`config.mk`:
```
export PLATFORM = ihp-sg13g2
export DESIGN_NAME = eq2_sweep_checker_amisha_flat
export DESIGN_NICKNAME = d
export VERILOG_FILES = /design/src/rtl/eq2_sweep_checker_amisha_if.sv /design/src/rtl/eq2_sweep_checker_amisha.sv /design/src/flat_wrapper.sv
export SDC_FILE = /design/constraint.sdc
export NUM_CORES = 1
export LEC_CHECK = 0
export ABC_AREA = 1
export BUFFER_PORTS_ARGS = -buffer_cell sg13g2_buf_2
export CAP_MARGIN = 20
export CELL_PAD_IN_SITES_DETAIL_PLACEMENT = 0
export CELL_PAD_IN_SITES_GLOBAL_PLACEMENT = 2
export CORE_UTILIZATION = 37
export CTS_BUF_LIST = sg13g2_buf_4 sg13g2_buf_8 sg13g2_buf_16
export DETAILED_ROUTE_END_ITERATION = 7
export PLACE_DENSITY_LB_ADDON = 0.2
export SYNTH_ARGS = -nofsm -noshare
export SYNTH_HDL_FRONTEND = slang
export SYNTH_SLANG_ARGS = --single-unit
```
`constraint.sdc`:
```
create_clock -name clk_amisha -period 2.1 [get_ports clk_amisha]
set_input_delay 0.21 -clock clk_amisha [delete_from_list [all_inputs] [get_ports clk_amisha]]
set_output_delay 0.21 -clock clk_amisha [all_outputs]
set_load 0.005 [all_outputs]
```
`src/rtl/eq2_sweep_checker_amisha_if.sv`:
```
// Stimulus/response bundle between the sweep checker
// and the 2-bit equality comparator it exercises.
interface eq2_sweep_checker_amisha_if #(
  parameter int WIDTH = 2
);
  logic               start_amisha;
  logic               aeqb_amisha;
  logic [WIDTH-1:0]   a_amisha;
  logic [WIDTH-1:0]   b_amisha;
  logic               busy_amisha;
  logic               done_amisha;
  logic               pass_amisha;
  logic [2*WIDTH:0]   err_count_amisha;
  logic [WIDTH-1:0]   fail_a_amisha;
  logic [WIDTH-1:0]   fail_b_amisha;

  modport master (
    input  start_amisha,
    input  aeqb_amisha,
    output a_amisha,
    output b_amisha,
    output busy_amisha,
    output done_amisha,
    output pass_amisha,
    output err_count_amisha,
    output fail_a_amisha,
    output fail_b_amisha
  );

  modport slave (
    output start_amisha,
    output aeqb_amisha,
    input  a_amisha,
    input  b_amisha,
    input  busy_amisha,
    input  done_amisha,
    input  pass_amisha,
    input  err_count_amisha,
    input  fail_a_amisha,
    input  fail_b_amisha
  );
endinterface

```
`src/rtl/eq2_sweep_checker_amisha.sv`:
```
// Built-in self-test sweep for the eq2 comparator:
// walks every {a,b}, checks aeqb, logs errors.
module eq2_sweep_checker_amisha #(
  parameter int WIDTH  = 2,
  parameter int SETTLE = 1
) (
  input  logic clk_amisha,
  input  logic reset_amisha,
  eq2_sweep_checker_amisha_if.master bus
);
  localparam int IW = 2 * WIDTH;
  localparam int CW = (SETTLE > 1) ? $clog2(SETTLE) : 1;

  typedef enum logic [1:0] {
    S_IDLE,
    S_SETTLE,
    S_CHECK,
    S_DONE
  } state_t;

  state_t         state;
  logic [IW-1:0]  idx;
  logic [CW-1:0]  cnt;
  logic           busy_q;
  logic           done_q;
  logic           pass_q;
  logic [IW:0]    err_q;
  logic [WIDTH-1:0] fail_a_q;
  logic [WIDTH-1:0] fail_b_q;
  logic           seen_q;

  logic [WIDTH-1:0] cur_a;
  logic [WIDTH-1:0] cur_b;
  logic           mismatch;
  logic [IW:0]    err_nxt;

  assign cur_a = idx[IW-1:WIDTH];
  assign cur_b = idx[WIDTH-1:0];

  // Compare the sampled result to the ideal a==b.
  always_comb begin
    mismatch = 1'b0;
    err_nxt  = err_q;
    mismatch = (bus.aeqb_amisha != (cur_a == cur_b));
    err_nxt  = err_q + {{IW{1'b0}}, mismatch};
  end

  // Sweep sequencer with registered status outputs.
  always_ff @(posedge clk_amisha) begin
    if (reset_amisha) begin
      state    <= S_IDLE;
      idx      <= '0;
      cnt      <= '0;
      busy_q   <= 1'b0;
      done_q   <= 1'b0;
      pass_q   <= 1'b0;
      err_q    <= '0;
      fail_a_q <= '0;
      fail_b_q <= '0;
      seen_q   <= 1'b0;
    end else begin
      done_q <= 1'b0;
      unique case (state)
        S_IDLE: begin
          if (bus.start_amisha) begin
            state    <= S_SETTLE;
            idx      <= '0;
            cnt      <= '0;
            err_q    <= '0;
            pass_q   <= 1'b0;
            fail_a_q <= '0;
            fail_b_q <= '0;
            seen_q   <= 1'b0;
            busy_q   <= 1'b1;
          end
        end
        S_SETTLE: begin
          if (cnt == CW'(SETTLE - 1)) begin
            state <= S_CHECK;
          end else begin
            cnt <= cnt + CW'(1);
          end
        end
        S_CHECK: begin
          if (mismatch) begin
            err_q <= err_nxt;
            if (!seen_q) begin
              fail_a_q <= cur_a;
              fail_b_q <= cur_b;
              seen_q   <= 1'b1;
            end
          end
          if (idx == '1) begin
            state  <= S_DONE;
            done_q <= 1'b1;
            busy_q <= 1'b0;
            pass_q <= (err_nxt == '0);
            idx    <= '0;
          end else begin
            idx   <= idx + IW'(1);
            cnt   <= '0;
            state <= S_SETTLE;
          end
        end
        S_DONE: begin
          state <= S_IDLE;
        end
        default: begin
          state <= S_IDLE;
        end
      endcase
    end
  end

  assign bus.a_amisha         = cur_a;
  assign bus.b_amisha         = cur_b;
  assign bus.busy_amisha      = busy_q;
  assign bus.done_amisha      = done_q;
  assign bus.pass_amisha      = pass_q;
  assign bus.err_count_amisha = err_q;
  assign bus.fail_a_amisha    = fail_a_q;
  assign bus.fail_b_amisha    = fail_b_q;
endmodule
```
`src/flat_wrapper.sv`:
```
// flat-port wrapper written by rule: the top's interface ports become plain ports
module eq2_sweep_checker_amisha_flat 
#(
  parameter int WIDTH  = 2,
  parameter int SETTLE = 1
)
  (clk_amisha, reset_amisha, bus_start_amisha, bus_aeqb_amisha, bus_a_amisha, bus_b_amisha, bus_busy_amisha, bus_done_amisha, bus_pass_amisha, bus_err_count_amisha, bus_fail_a_amisha, bus_fail_b_amisha);
  eq2_sweep_checker_amisha_if #(.WIDTH(WIDTH)) bus_i ();
  input  logic clk_amisha;
  input  logic reset_amisha;
  input wire logic [$bits(bus_i.start_amisha)-1:0] bus_start_amisha;
  input wire logic [$bits(bus_i.aeqb_amisha)-1:0] bus_aeqb_amisha;
  output wire logic [$bits(bus_i.a_amisha)-1:0] bus_a_amisha;
  output wire logic [$bits(bus_i.b_amisha)-1:0] bus_b_amisha;
  output wire logic [$bits(bus_i.busy_amisha)-1:0] bus_busy_amisha;
  output wire logic [$bits(bus_i.done_amisha)-1:0] bus_done_amisha;
  output wire logic [$bits(bus_i.pass_amisha)-1:0] bus_pass_amisha;
  output wire logic [$bits(bus_i.err_count_amisha)-1:0] bus_err_count_amisha;
  output wire logic [$bits(bus_i.fail_a_amisha)-1:0] bus_fail_a_amisha;
  output wire logic [$bits(bus_i.fail_b_amisha)-1:0] bus_fail_b_amisha;
  assign bus_i.start_amisha = bus_start_amisha;
  assign bus_i.aeqb_amisha = bus_aeqb_amisha;
  assign bus_a_amisha = bus_i.a_amisha;
  assign bus_b_amisha = bus_i.b_amisha;
  assign bus_busy_amisha = bus_i.busy_amisha;
  assign bus_done_amisha = bus_i.done_amisha;
  assign bus_pass_amisha = bus_i.pass_amisha;
  assign bus_err_count_amisha = bus_i.err_count_amisha;
  assign bus_fail_a_amisha = bus_i.fail_a_amisha;
  assign bus_fail_b_amisha = bus_i.fail_b_amisha;
  eq2_sweep_checker_amisha #(.WIDTH(WIDTH), .SETTLE(SETTLE)) u_core (.clk_amisha(clk_amisha), .reset_amisha(reset_amisha), .bus(bus_i));
endmodule
```
`ihp-sg13g2_excerpts/config.mk`:
```
# From ihp-sg13g2/config.mk (excerpt)
# The design's config.mk overrides what is set with ?=.
export DONT_USE_CELLS += \
sg13g2_lgcp_1 \
sg13g2_sighold \
sg13g2_slgcp_1 \
sg13g2_dfrbp_2
export CORE_MARGIN ?= 17.5
export PLACE_DENSITY ?= 0.65
export MIN_ROUTING_LAYER    ?= Metal2
export MAX_ROUTING_LAYER    ?= Metal5
```
`ihp-sg13g2_excerpts/tech.lef`:
```
# From ihp-sg13g2/lef/sg13g2_tech.lef (excerpt)
LAYER Metal2
  TYPE ROUTING ;
  DIRECTION VERTICAL ;
  PITCH 0.48 ;
  WIDTH 0.20 ;
END Metal2
LAYER Metal3
  TYPE ROUTING ;
  DIRECTION HORIZONTAL ;
  PITCH 0.42 ;
  WIDTH 0.20 ;
END Metal3
LAYER Metal4
  TYPE ROUTING ;
  DIRECTION VERTICAL ;
  PITCH 0.48 ;
  WIDTH 0.20 ;
END Metal4
LAYER Metal5
  TYPE ROUTING ;
  DIRECTION HORIZONTAL ;
  PITCH 0.42 ;
  WIDTH 0.20 ;
END Metal5
# From ihp-sg13g2/lef/sg13g2_stdcell.lef (excerpt)
SITE CoreSite
  CLASS CORE ;
  SIZE 0.48 BY 3.78 ;
END CoreSite
```
`ihp-sg13g2_excerpts/setRC.tcl`:
```
# From ihp-sg13g2/setRC.tcl (excerpt)
# kohm/um and pF/um, for estimates until the routed wires are extracted.
set_layer_rc -layer Metal2 -resistance 2.53519E-03 -capacitance 1.69121E-04
set_layer_rc -layer Metal3 -resistance 1.54329E-03 -capacitance 1.82832E-04
set_layer_rc -layer Metal4 -resistance 6.31424E-04 -capacitance 1.66454E-04
set_layer_rc -layer Metal5 -resistance 6.84051E-04 -capacitance 8.57431E-05
set_wire_rc -signal -resistance 2.07259E-03 -capacitance 1.73072E-04
set_wire_rc -clock -resistance 2.48603E-03 -capacitance 1.44812E-04
```
`ihp-sg13g2_excerpts/cells.lib`:
```
/* An excerpt, not the whole library; the values are those that the flow read. Cells: for some kinds
   of gate, the type with the most total area after synthesis. It also covers part of the worst
   setup path after layout. Delay tables are given for some arcs of that path. Other cells,
   attributes and tables are omitted. */
/* ihp-sg13g2/lib/sg13g2_stdcell_typ_1p20V_25C.lib */
library (sg13g2_stdcell_typ_1p20V_25C) {
  delay_model : table_lookup;
  capacitive_load_unit (1,pf);
  leakage_power_unit : "1pW";
  time_unit : "1ns";
  voltage_unit : "1V";
  nom_temperature : 25;
  nom_voltage : 1.2;
  operating_conditions (sg13g2_stdcell_typ_1p20V_25C) {
    process : 1;
    temperature : 25;
    voltage : 1.2;
  }
  lu_table_template (TIMING_DELAY_7x7ds1) {
    variable_1 : input_net_transition;
    variable_2 : total_output_net_capacitance;
  }
  cell (sg13g2_a21oi_1) {
    area : 9.072;
    cell_leakage_power : 114.477;
    pin (Y) {
      direction : "output";
      function : "!((A1*A2)+B1)";
    }
    pin (A1) {
      direction : "input";
      capacitance : 0.00301392;
    }
    pin (A2) {
      direction : "input";
      capacitance : 0.00304949;
    }
    pin (B1) {
      direction : "input";
      capacitance : 0.00287829;
    }
  }
  cell (sg13g2_dfrbpq_1) {
    area : 48.9888;
    cell_leakage_power : 510.516;
    pin (Q) {
      direction : "output";
      function : "IQ";
    }
    pin (CLK) {
      direction : "input";
      capacitance : 0.00276968;
    }
    pin (D) {
      direction : "input";
      capacitance : 0.00141962;
    }
    pin (RESET_B) {
      direction : "input";
      capacitance : 0.00508666;
    }
    ff (IQ,IQN) {
      clear : "RESET_B'";
      clocked_on : "CLK";
      next_state : "D";
    }
  }
  cell (sg13g2_inv_1) {
    area : 5.4432;
    cell_leakage_power : 63.0032;
    pin (Y) {
      direction : "output";
      function : "!(A)";
    }
    pin (A) {
      direction : "input";
      capacitance : 0.00286745;
    }
  }
  cell (sg13g2_inv_2) {
    area : 7.2576;
    pin (Y) {
      direction : "output";
      function : "!(A)";
      timing () {
        related_pin : "A";
        timing_sense : negative_unate;
        timing_type : combinational;
        cell_fall (TIMING_DELAY_7x7ds1) {
          index_1 ("0.0186, 0.0966, 0.174, 0.3294, 0.6408, 1.263, 2.5074");
          index_2 ("0.001, 0.0468, 0.078, 0.1296, 0.216, 0.36, 0.6");
          values ( \
            "0.0173028, 0.0716669, 0.106156, 0.163123, 0.258475, 0.417396, 0.68226", \
            "0.0342181, 0.117249, 0.15504, 0.213225, 0.308645, 0.46743, 0.732307", \
            "0.0429622, 0.15119, 0.195612, 0.259395, 0.357625, 0.516723, 0.781222", \
            "0.0539328, 0.201876, 0.259013, 0.336465, 0.4471, 0.613105, 0.878538", \
            "0.0687964, 0.27678, 0.354385, 0.456963, 0.594909, 0.787725, 1.07158", \
            "0.0883517, 0.380479, 0.491683, 0.632519, 0.819937, 1.06572, 1.40555", \
            "0.113438, 0.515765, 0.676644, 0.88139, 1.14059, 1.48104, 1.92428" \
          );
        }
      }
    }
    pin (A) {
      direction : "input";
      capacitance : 0.00567488;
    }
  }
  cell (sg13g2_nand2_1) {
    area : 7.2576;
    cell_leakage_power : 81.2456;
    pin (Y) {
      direction : "output";
      function : "!(A*B)";
    }
    pin (A) {
      direction : "input";
      capacitance : 0.00288593;
    }
    pin (B) {
      direction : "input";
      capacitance : 0.00297812;
    }
  }
  cell (sg13g2_nand2_2) {
    area : 10.8864;
    pin (Y) {
      direction : "output";
      function : "!(A*B)";
      timing () {
        related_pin : "B";
        timing_sense : negative_unate;
        timing_type : combinational;
        cell_fall (TIMING_DELAY_7x7ds1) {
          index_1 ("0.0186, 0.0966, 0.174, 0.3294, 0.6408, 1.263, 2.5074");
          index_2 ("0.001, 0.0468, 0.078, 0.1296, 0.216, 0.36, 0.6");
          values ( \
            "0.0335398, 0.133185, 0.199677, 0.309473, 0.493418, 0.799786, 1.31017", \
            "0.0573555, 0.170153, 0.237361, 0.347459, 0.53152, 0.838136, 1.34871", \
            "0.0707263, 0.201703, 0.271956, 0.383336, 0.567648, 0.874229, 1.38559", \
            "0.0874377, 0.253501, 0.332187, 0.450887, 0.638709, 0.946017, 1.45676", \
            "0.109149, 0.33448, 0.431088, 0.567201, 0.771483, 1.08904, 1.60204", \
            "0.141235, 0.454795, 0.580609, 0.752435, 0.993675, 1.34648, 1.8855", \
            "0.190172, 0.620193, 0.797667, 1.02807, 1.33693, 1.76615, 2.37824" \
          );
        }
      }
    }
    pin (A) {
      direction : "input";
      capacitance : 0.00559162;
    }
    pin (B) {
      direction : "input";
      capacitance : 0.00571313;
    }
  }
  cell (sg13g2_o21ai_1) {
    area : 9.072;
    pin (Y) {
      direction : "output";
      function : "!((A1+A2)*B1)";
      timing () {
        related_pin : "A2";
        timing_sense : negative_unate;
        timing_type : combinational;
        cell_rise (TIMING_DELAY_7x7ds1) {
          index_1 ("0.0186, 0.0966, 0.174, 0.3294, 0.6408, 1.263, 2.5074");
          index_2 ("0.001, 0.0234, 0.039, 0.0648, 0.108, 0.18, 0.3");
          values ( \
            "0.0584838, 0.216364, 0.323736, 0.501108, 0.797254, 1.29094, 2.11355", \
            "0.0878974, 0.251992, 0.359716, 0.537206, 0.834034, 1.32767, 2.1505", \
            "0.108542, 0.286795, 0.394957, 0.572486, 0.869307, 1.3633, 2.186", \
            "0.138326, 0.351492, 0.466028, 0.646014, 0.942668, 1.43697, 2.25916", \
            "0.182284, 0.454787, 0.590403, 0.787454, 1.09313, 1.58775, 2.4096", \
            "0.246029, 0.602823, 0.773941, 1.01491, 1.36082, 1.8818, 2.7062", \
            "0.341258, 0.812032, 1.03885, 1.34698, 1.78162, 2.39048, 3.28783" \
          );
        }
      }
    }
    pin (A1) {
      direction : "input";
      capacitance : 0.00337155;
    }
    pin (A2) {
      direction : "input";
      capacitance : 0.0033406;
    }
    pin (B1) {
      direction : "input";
      capacitance : 0.00320963;
    }
  }
}
```
# ---- After elaboration in Yosys (flattened, before gate mapping)
# Cells that the tools add are included.
dict set report totals {
  regBits 20
  inputBits 4
}
dict set report classes {
  n_addsub 3
  eq_ne 12
  muxes 29
  bitwise_logic 1
  n_reduce_logical 11
}
# op n
set op_table {}
lappend op_table {{2-to-1 mux 2 bit} 8}
lappend op_table {{2-to-1 mux 5 bit} 2}
lappend op_table {{one-hot mux 5 bit (2 select lines)} 1}
lappend op_table {{AND reduction 3 bit} 3}
lappend op_table {{2-to-1 mux 1 bit} 8}
lappend op_table {{2-to-1 mux 4 bit} 2}
lappend op_table {{inequality test 2 bit, second input constant} 4}
lappend op_table {{one-hot mux 2 bit (2 select lines)} 2}
lappend op_table {{one-hot mux 2 bit (4 select lines)} 1}
lappend op_table {{one-hot mux 4 bit (2 select lines)} 1}
lappend op_table {{one-hot mux 1 bit (2 select lines)} 3}
lappend op_table {{adder 5 x 1 -> 5 bit} 1}
lappend op_table {{zero test 5 bit} 1}
lappend op_table {{adder 4 x 1 -> 4 bit, second input constant} 1}
lappend op_table {{== test 2 bit, second input constant} 2}
lappend op_table {{== test 4 bit, second input constant} 1}
lappend op_table {{inequality test 2 x 1 -> 1 bit, second input constant} 2}
lappend op_table {{AND reduction 2 bit} 2}
lappend op_table {{AND reduction 4 bit} 1}
lappend op_table {{one-hot mux 1 bit (3 select lines)} 1}
lappend op_table {{nonzero test 3 bit} 1}
lappend op_table {{== test 2 x 1 -> 1 bit, second input constant} 1}
lappend op_table {{== test 2 bit} 1}
lappend op_table {{zero test 2 bit} 1}
lappend op_table {{other kinds (5)} 5}

# ---- Depth between registers and ports, before layout
dict set report logic_depth {
  ltp_word 6
  ltp_mapped 12
  ltp_nobuf 12
}

# ---- Worst setup path after synthesis
# No wires, ideal clock.
dict set report synth_timing {
  path_type {register to register}
  startpoint {register u_core.idx[0]}
  endpoint {register u_core.fail_a_q[0], in the netlist u_core.bus.fail_a_amisha[0]}
  setup_time_ns 0.125
  arrival_time_ns 1.068
  path_slack_ns 0.907
  path_stages_with_launch 11
  path_cell_list {dfrbpq_1 -> xnor2_1 -> nand2_2 -> nand2_2 -> nand2_2 -> o21ai_1 -> inv_2 -> o21ai_1 -> inv_2 -> nor2_2 -> nor3_2}
}
dict set report synth_between {
  elab_chain_cells 4
}
# element line
set synth_lines {}
lappend synth_lines {{start: declaration} eq2_sweep_checker_amisha.sv:22} ;# logic [IW-1:0] idx;
lappend synth_lines {{start signal: assignment} eq2_sweep_checker_amisha.sv:100} ;# idx <= idx + IW'(1);
lappend synth_lines {{== test 2 bit} eq2_sweep_checker_amisha.sv:44} ;# mismatch = (bus.aeqb_amisha != (cur_a == cur_b));
lappend synth_lines {{inequality test 1 bit} eq2_sweep_checker_amisha.sv:44}
lappend synth_lines {{inequality test 2 x 1 -> 1 bit (no line)} n/a}
lappend synth_lines {{AND reduction 4 bit (no line)} n/a}
lappend synth_lines {{end signal: assignment} eq2_sweep_checker_amisha.sv:88} ;# fail_a_q <= cur_a;
lappend synth_lines {{end: declaration} eq2_sweep_checker_amisha.sv:28} ;# logic [WIDTH-1:0] fail_a_q;
# Every way passes these cells.
# A chain may end at the register's enable or synchronous reset.

# ---- Final worst setup path
dict set report layout_timing {
  startpoint {register u_core.idx[3]}
  endpoint {register u_core.fail_b_q[1], in the netlist u_core.bus.fail_b_amisha[1]}
}
dict set report layout_between {
  elab_chain_cells 4
}
# element line
set layout_lines {}
lappend layout_lines {{== test 2 bit} eq2_sweep_checker_amisha.sv:44}
lappend layout_lines {{inequality test 1 bit} eq2_sweep_checker_amisha.sv:44}
lappend layout_lines {{inequality test 2 x 1 -> 1 bit (no line)} n/a}
lappend layout_lines {{AND reduction 4 bit (no line)} n/a}
lappend layout_lines {{end signal: assignment} eq2_sweep_checker_amisha.sv:89} ;# fail_b_q <= cur_b;
lappend layout_lines {{end: declaration} eq2_sweep_checker_amisha.sv:29} ;# logic [WIDTH-1:0] fail_b_q;
# Every way passes these cells.

# ---- Cells and area after synthesis, for the excerpt's cell types
# cell n total_area_um2
set synth_cells_by_type {}
lappend synth_cells_by_type {dfrbpq_1 19 930.8}
lappend synth_cells_by_type {a21oi_1 17 154.2}
lappend synth_cells_by_type {nand2_1 16 116.1}
lappend synth_cells_by_type {inv_1 20 108.9}
lappend synth_cells_by_type {o21ai_1 10 90.7}
lappend synth_cells_by_type {nand2_2 3 32.7}
lappend synth_cells_by_type {inv_2 2 14.5}
lappend synth_cells_by_type {{types not in the excerpt (12)} 37 348.3}
lappend synth_cells_by_type {total 124 1796.2}

# ---- Slew, load and delay along the final worst setup path
# Loads are pin plus wire capacitance. Wire resistance can move a delay away from a plain table lookup.
dict set report layout_launch {
  path_type {register to register}
  launch_clk_at_ns 0.1865
}
# cell arc edges input_wire_delay_ns input_slew_ns load_cap_pF cell_delay_ns
set layout_arcs {}
lappend layout_arcs {dfrbpq_1 {CLK -> Q} {rise -> rise} 0.0000 0.0402 0.0263 0.2399}
lappend layout_arcs {xnor2_1 {A -> Y} {rise -> rise} 0.0004 0.1125 0.0157 0.1763}
lappend layout_arcs {nand2_2 {B -> Y} {rise -> fall} 0.0002 0.1604 0.0097 0.0927}
lappend layout_arcs {nand2_2 {A -> Y} {fall -> rise} 0.0001 0.0620 0.0076 0.0422}
lappend layout_arcs {nand2_2 {A -> Y} {rise -> fall} 0.0001 0.0330 0.0168 0.0676}
lappend layout_arcs {o21ai_1 {A2 -> Y} {fall -> rise} 0.0003 0.0628 0.0298 0.2800}
lappend layout_arcs {inv_2 {A -> Y} {rise -> fall} 0.0004 0.3160 0.0074 0.0733}
lappend layout_arcs {o21ai_1 {B1 -> Y} {fall -> rise} 0.0000 0.0570 0.0344 0.1623}
lappend layout_arcs {o21ai_1 {A2 -> Y} {rise -> fall} 0.0002 0.3614 0.0058 0.1260}
lappend layout_arcs {a21oi_1 {B1 -> Y} {fall -> rise} 0.0001 0.0831 0.0018 0.0715}
dict set report layout_capture {
  arrival_time_ns 1.5201
  t_required_ns 2.1621
  path_slack_ns 0.6420
}

==> impl_metrics.csv <==
group,metric,value,unit
synth,synth_common_cells,"20 x inv_1, 19 x dfrbpq_1, 17 x a21oi_1",
layout,seq_area,931,sq um
global_routing,grt-ovfl-total,0,
clock_tree,clkTransAtPathRegs,0.04,ns
pwr,ir_drop,3.49,mV
pwr,leakage,162,nW
sta,clock_skew,0.00122,ns
worst_setup_path,cp-end-kind,"register",
worst_setup_path,critPathKind,"register to register",
synth,synth_cells,124,
worst_setup_path,required,2.16,ns
synth,synth_most_common_cell,"inv_1",
layout,fillCellCount,312,
synth,ys_seq_area_frac,0.518,
sta,period_share,0.694,
route,route.metal3.wl,1.52,mm
die,placementRows,18,
pwr,p_comb_frac,0.071,
pwr,power_frac_clock,0.235,
pwr,pwr-share-seq,0.694,
layout,nNetsFinal,172,
die,start_util,0.382,
route,wl_metal2,1.69,mm
worst_setup_path,reg2reg_from,"u_core.idx[3]",
pwr,p_per_area,337,nW/um^2
layout,multi_input_area,728,sq um
pwr,power.internal,0.000610,W
route,firstDrtPassIters,4,
worst_setup_path,cp.arrival,1.52,ns
sta,slew_violations,0,
sta,tightest_slew,0.361,ns
pwr,p_sw,0.000123,W
synth,synth_top_area_frac,0.518,
synth,ys_ff_latch,19,
clock_tree,cts_max_level,2,
global_routing,antenna_found_initial,0,
route,drcViolationCount,0,
clock_tree,max-clock-path-buffers,2,
route,routed_via_density,5.25,
run_status,status,"completed",
sta,relSlewSlack,0.856,
sta,clock.fmax,686,MHz
placement,hpwl,2.61,mm
layout,final_cells,167,
die,core_area,4700,sq um
route,dr_wl_metal4,41,um
synth,synth_top_area_cell,"dfrbpq_1",
placement,dp_cells,161,
die,fp.dieW,105,um
worst_hold_path,hold_class,"input port to register",
clock_tree,cts_resized,0,
die,dieArea,11000,sq um
synth,netlist_area,1800,sq um
layout,drive_above_1_share,0.198,
sta,period_needed,1.46,ns
sta,rsz0062_at_grt,"false",
layout,antennaDiodeCount,0,
worst_setup_path,start_kind,"register",
route,vias,877,
synth,syn-mean-instance-area,14.5,sq um
layout,area_delta_synth_final,21.2,%
global_routing,grt_first_pass_wirelength,5.42,mm
route,wirelength,3.25,mm
die,pin_count,20,
clock_tree,clock_latency,0.19,ns
job,maxCapViolCount,0,
die,die_h,105,um
global_routing,grt_pass1_vias,943,
pwr,swShare,0.168,
route,drtIter0Drc,39,
sta,setup_tns,0,ns
placement,portBuffers,19,
clock_tree,cts_hold_buf,0,
sta,drv_fanout,0,
clock_tree,root_buffer,"buf_4",
route,ant_nets,0,
worst_setup_path,path_max_fanout,7,
clock_tree,cts_tree,"done",
global_routing,grt_usage,0.0464,
worst_setup_path,cp-startpoint,"u_core.idx[3]",
die,tap_cells,0,
clock_tree,postCtsSetupBuffers,0,
synth,synth_ff_type,"dfrbpq_1",
sta,setup_violations,0,
worst_hold_path,hp-start,"reset_amisha",
route,drt-wirelength-per-cell,19.5,um
placement,routabilityCongestion,0.471,
global_routing,grt_max_degree,8,
synth,ys_types,19,
sta,hold_viol_final,0,
clock_tree,cts.sinks,19,
synth,synth_area_leaders,"dfrbpq_1 52%, a21oi_1 8.6%, nand2_1 6.5%, inv_1 6.1%, nand3_1 5.1%",
clock_tree,cts_buffers,5,
synth,yosys_warnings,1,
## area by class of cell
cell class,instances,share of cell area
clock buffers,5,0.0333
clock inverters,1,0.00250
inverters,22,0.0567
multi-input cells,81,0.334
flip-flops and latches,19,0.427
tie cells,19,0.0633
repair buffers,20,0.0825
## state kept, by name, summed over array words and instances (netlist names)
register and count:
u_core.bus.busy_amisha 1, u_core.bus.done_amisha 1, u_core.bus.err_count_amisha 5, u_core.bus.fail_a_amisha 2, u_core.bus.fail_b_amisha 2, u_core.bus.pass_amisha 1, u_core.idx 4, u_core.seen_q 1
u_core.state 2
## power groups by stage
| stage | sequential, W | combinational [W] | clock (W) |
|---|---|---|---|
| 6_report | 0.000509 | 0.0000521 | 0.000173 |
| 5_1_grt | 0.000509 | 0.0000593 | 0.000191 |
| 3_5_place_dp | 0.000515 | 0.0000519 | 0 |
| 2_1_floorplan | 0.000514 | 0.0000333 | 0 |
| 4_1_cts | 0.000509 | 0.0000522 | 0.000176 |
| 3_3_place_gp | 0.000515 | 0.0000509 | 0 |
## worst paths after layout
path	slack (ns)	depth (start not counted)	end
setup / recovery	0.64	9	u_core.bus.fail_b_amisha[1]
hold / removal	0.20	2	u_core.state[1]
setup reg to reg	0.64	9	u_core.bus.fail_b_amisha[1]
hold reg to reg	0.29	2	u_core.bus.fail_b_amisha[1]
## cells in the final DEF, fill, tap and decap left out
| cell | instances |
|---|---|
| nand3_1 | 10 |
| nor2_2 | 2 |
| nand2b_1 | 1 |
| buf_2 | 19 |
| nor3_1 | 3 |
| nand2_2 | 3 |
| nand4_1 | 2 |
| a21oi_1 | 17 |
| xnor2_1 | 2 |
| tiehi | 19 |
| buf_1 | 1 |
| nand2_1 | 16 |
| dfrbpq_1 | 19 |
| nor2_1 | 10 |
| inv_1 | 21 |
| nor3_2 | 2 |
| nor2b_1 | 2 |
| buf_4 | 5 |
| a22oi_1 | 1 |
| inv_2 | 2 |
| o21ai_1 | 10 |
## per-stage QoR
step	instance area, sq um	hold slack [ns]	setup WS, ns	power [W]	utilization
2_1_floorplan	1930	0.266	0.907	0.000547	-
3_3_place_gp	2100	0.291	0.700	0.000566	0.446
3_5_place_dp	2100	0.281	0.667	0.000567	0.446
4_1_cts	2180	0.197	0.649	0.000737	0.463
5_1_grt	2180	0.199	0.490	0.000760	0.463
6_report	2180	0.199	0.642	0.000734	0.463
## critical path, cell delays in order (launching register included)
cell and delay [ns]:
dfrbpq_1 0.24, xnor2_1 0.18, nand2_2 0.09, nand2_2 0.04
nand2_2 0.07, o21ai_1 0.28, inv_2 0.07, o21ai_1 0.16
o21ai_1 0.13, a21oi_1 0.07
## kinds of logic (layout without fill, tap and decap cells)
group,after synthesis,count (layout),synth area share
AO/OA/AOI/OAI,28,28,0.142
XOR/XNOR,2,2,0.0162
buffers and inverters,23,48,0.0727
flip-flops,19,19,0.518
other,1,19,0.00404
AND/OR/NAND/NOR,51,51,0.246
## layer usage
layer / share of wire / global-route usage / vias to the layer above
Metal5: 0 / 0 / -
Metal4: 0.013 / 0 / 0
Metal3: 0.47 / 0.0802 / 16
Metal2: 0.52 / 0.109 / 372
Metal1: - / - / 489
No activity file was read; power rests on OpenSTA's default activity.
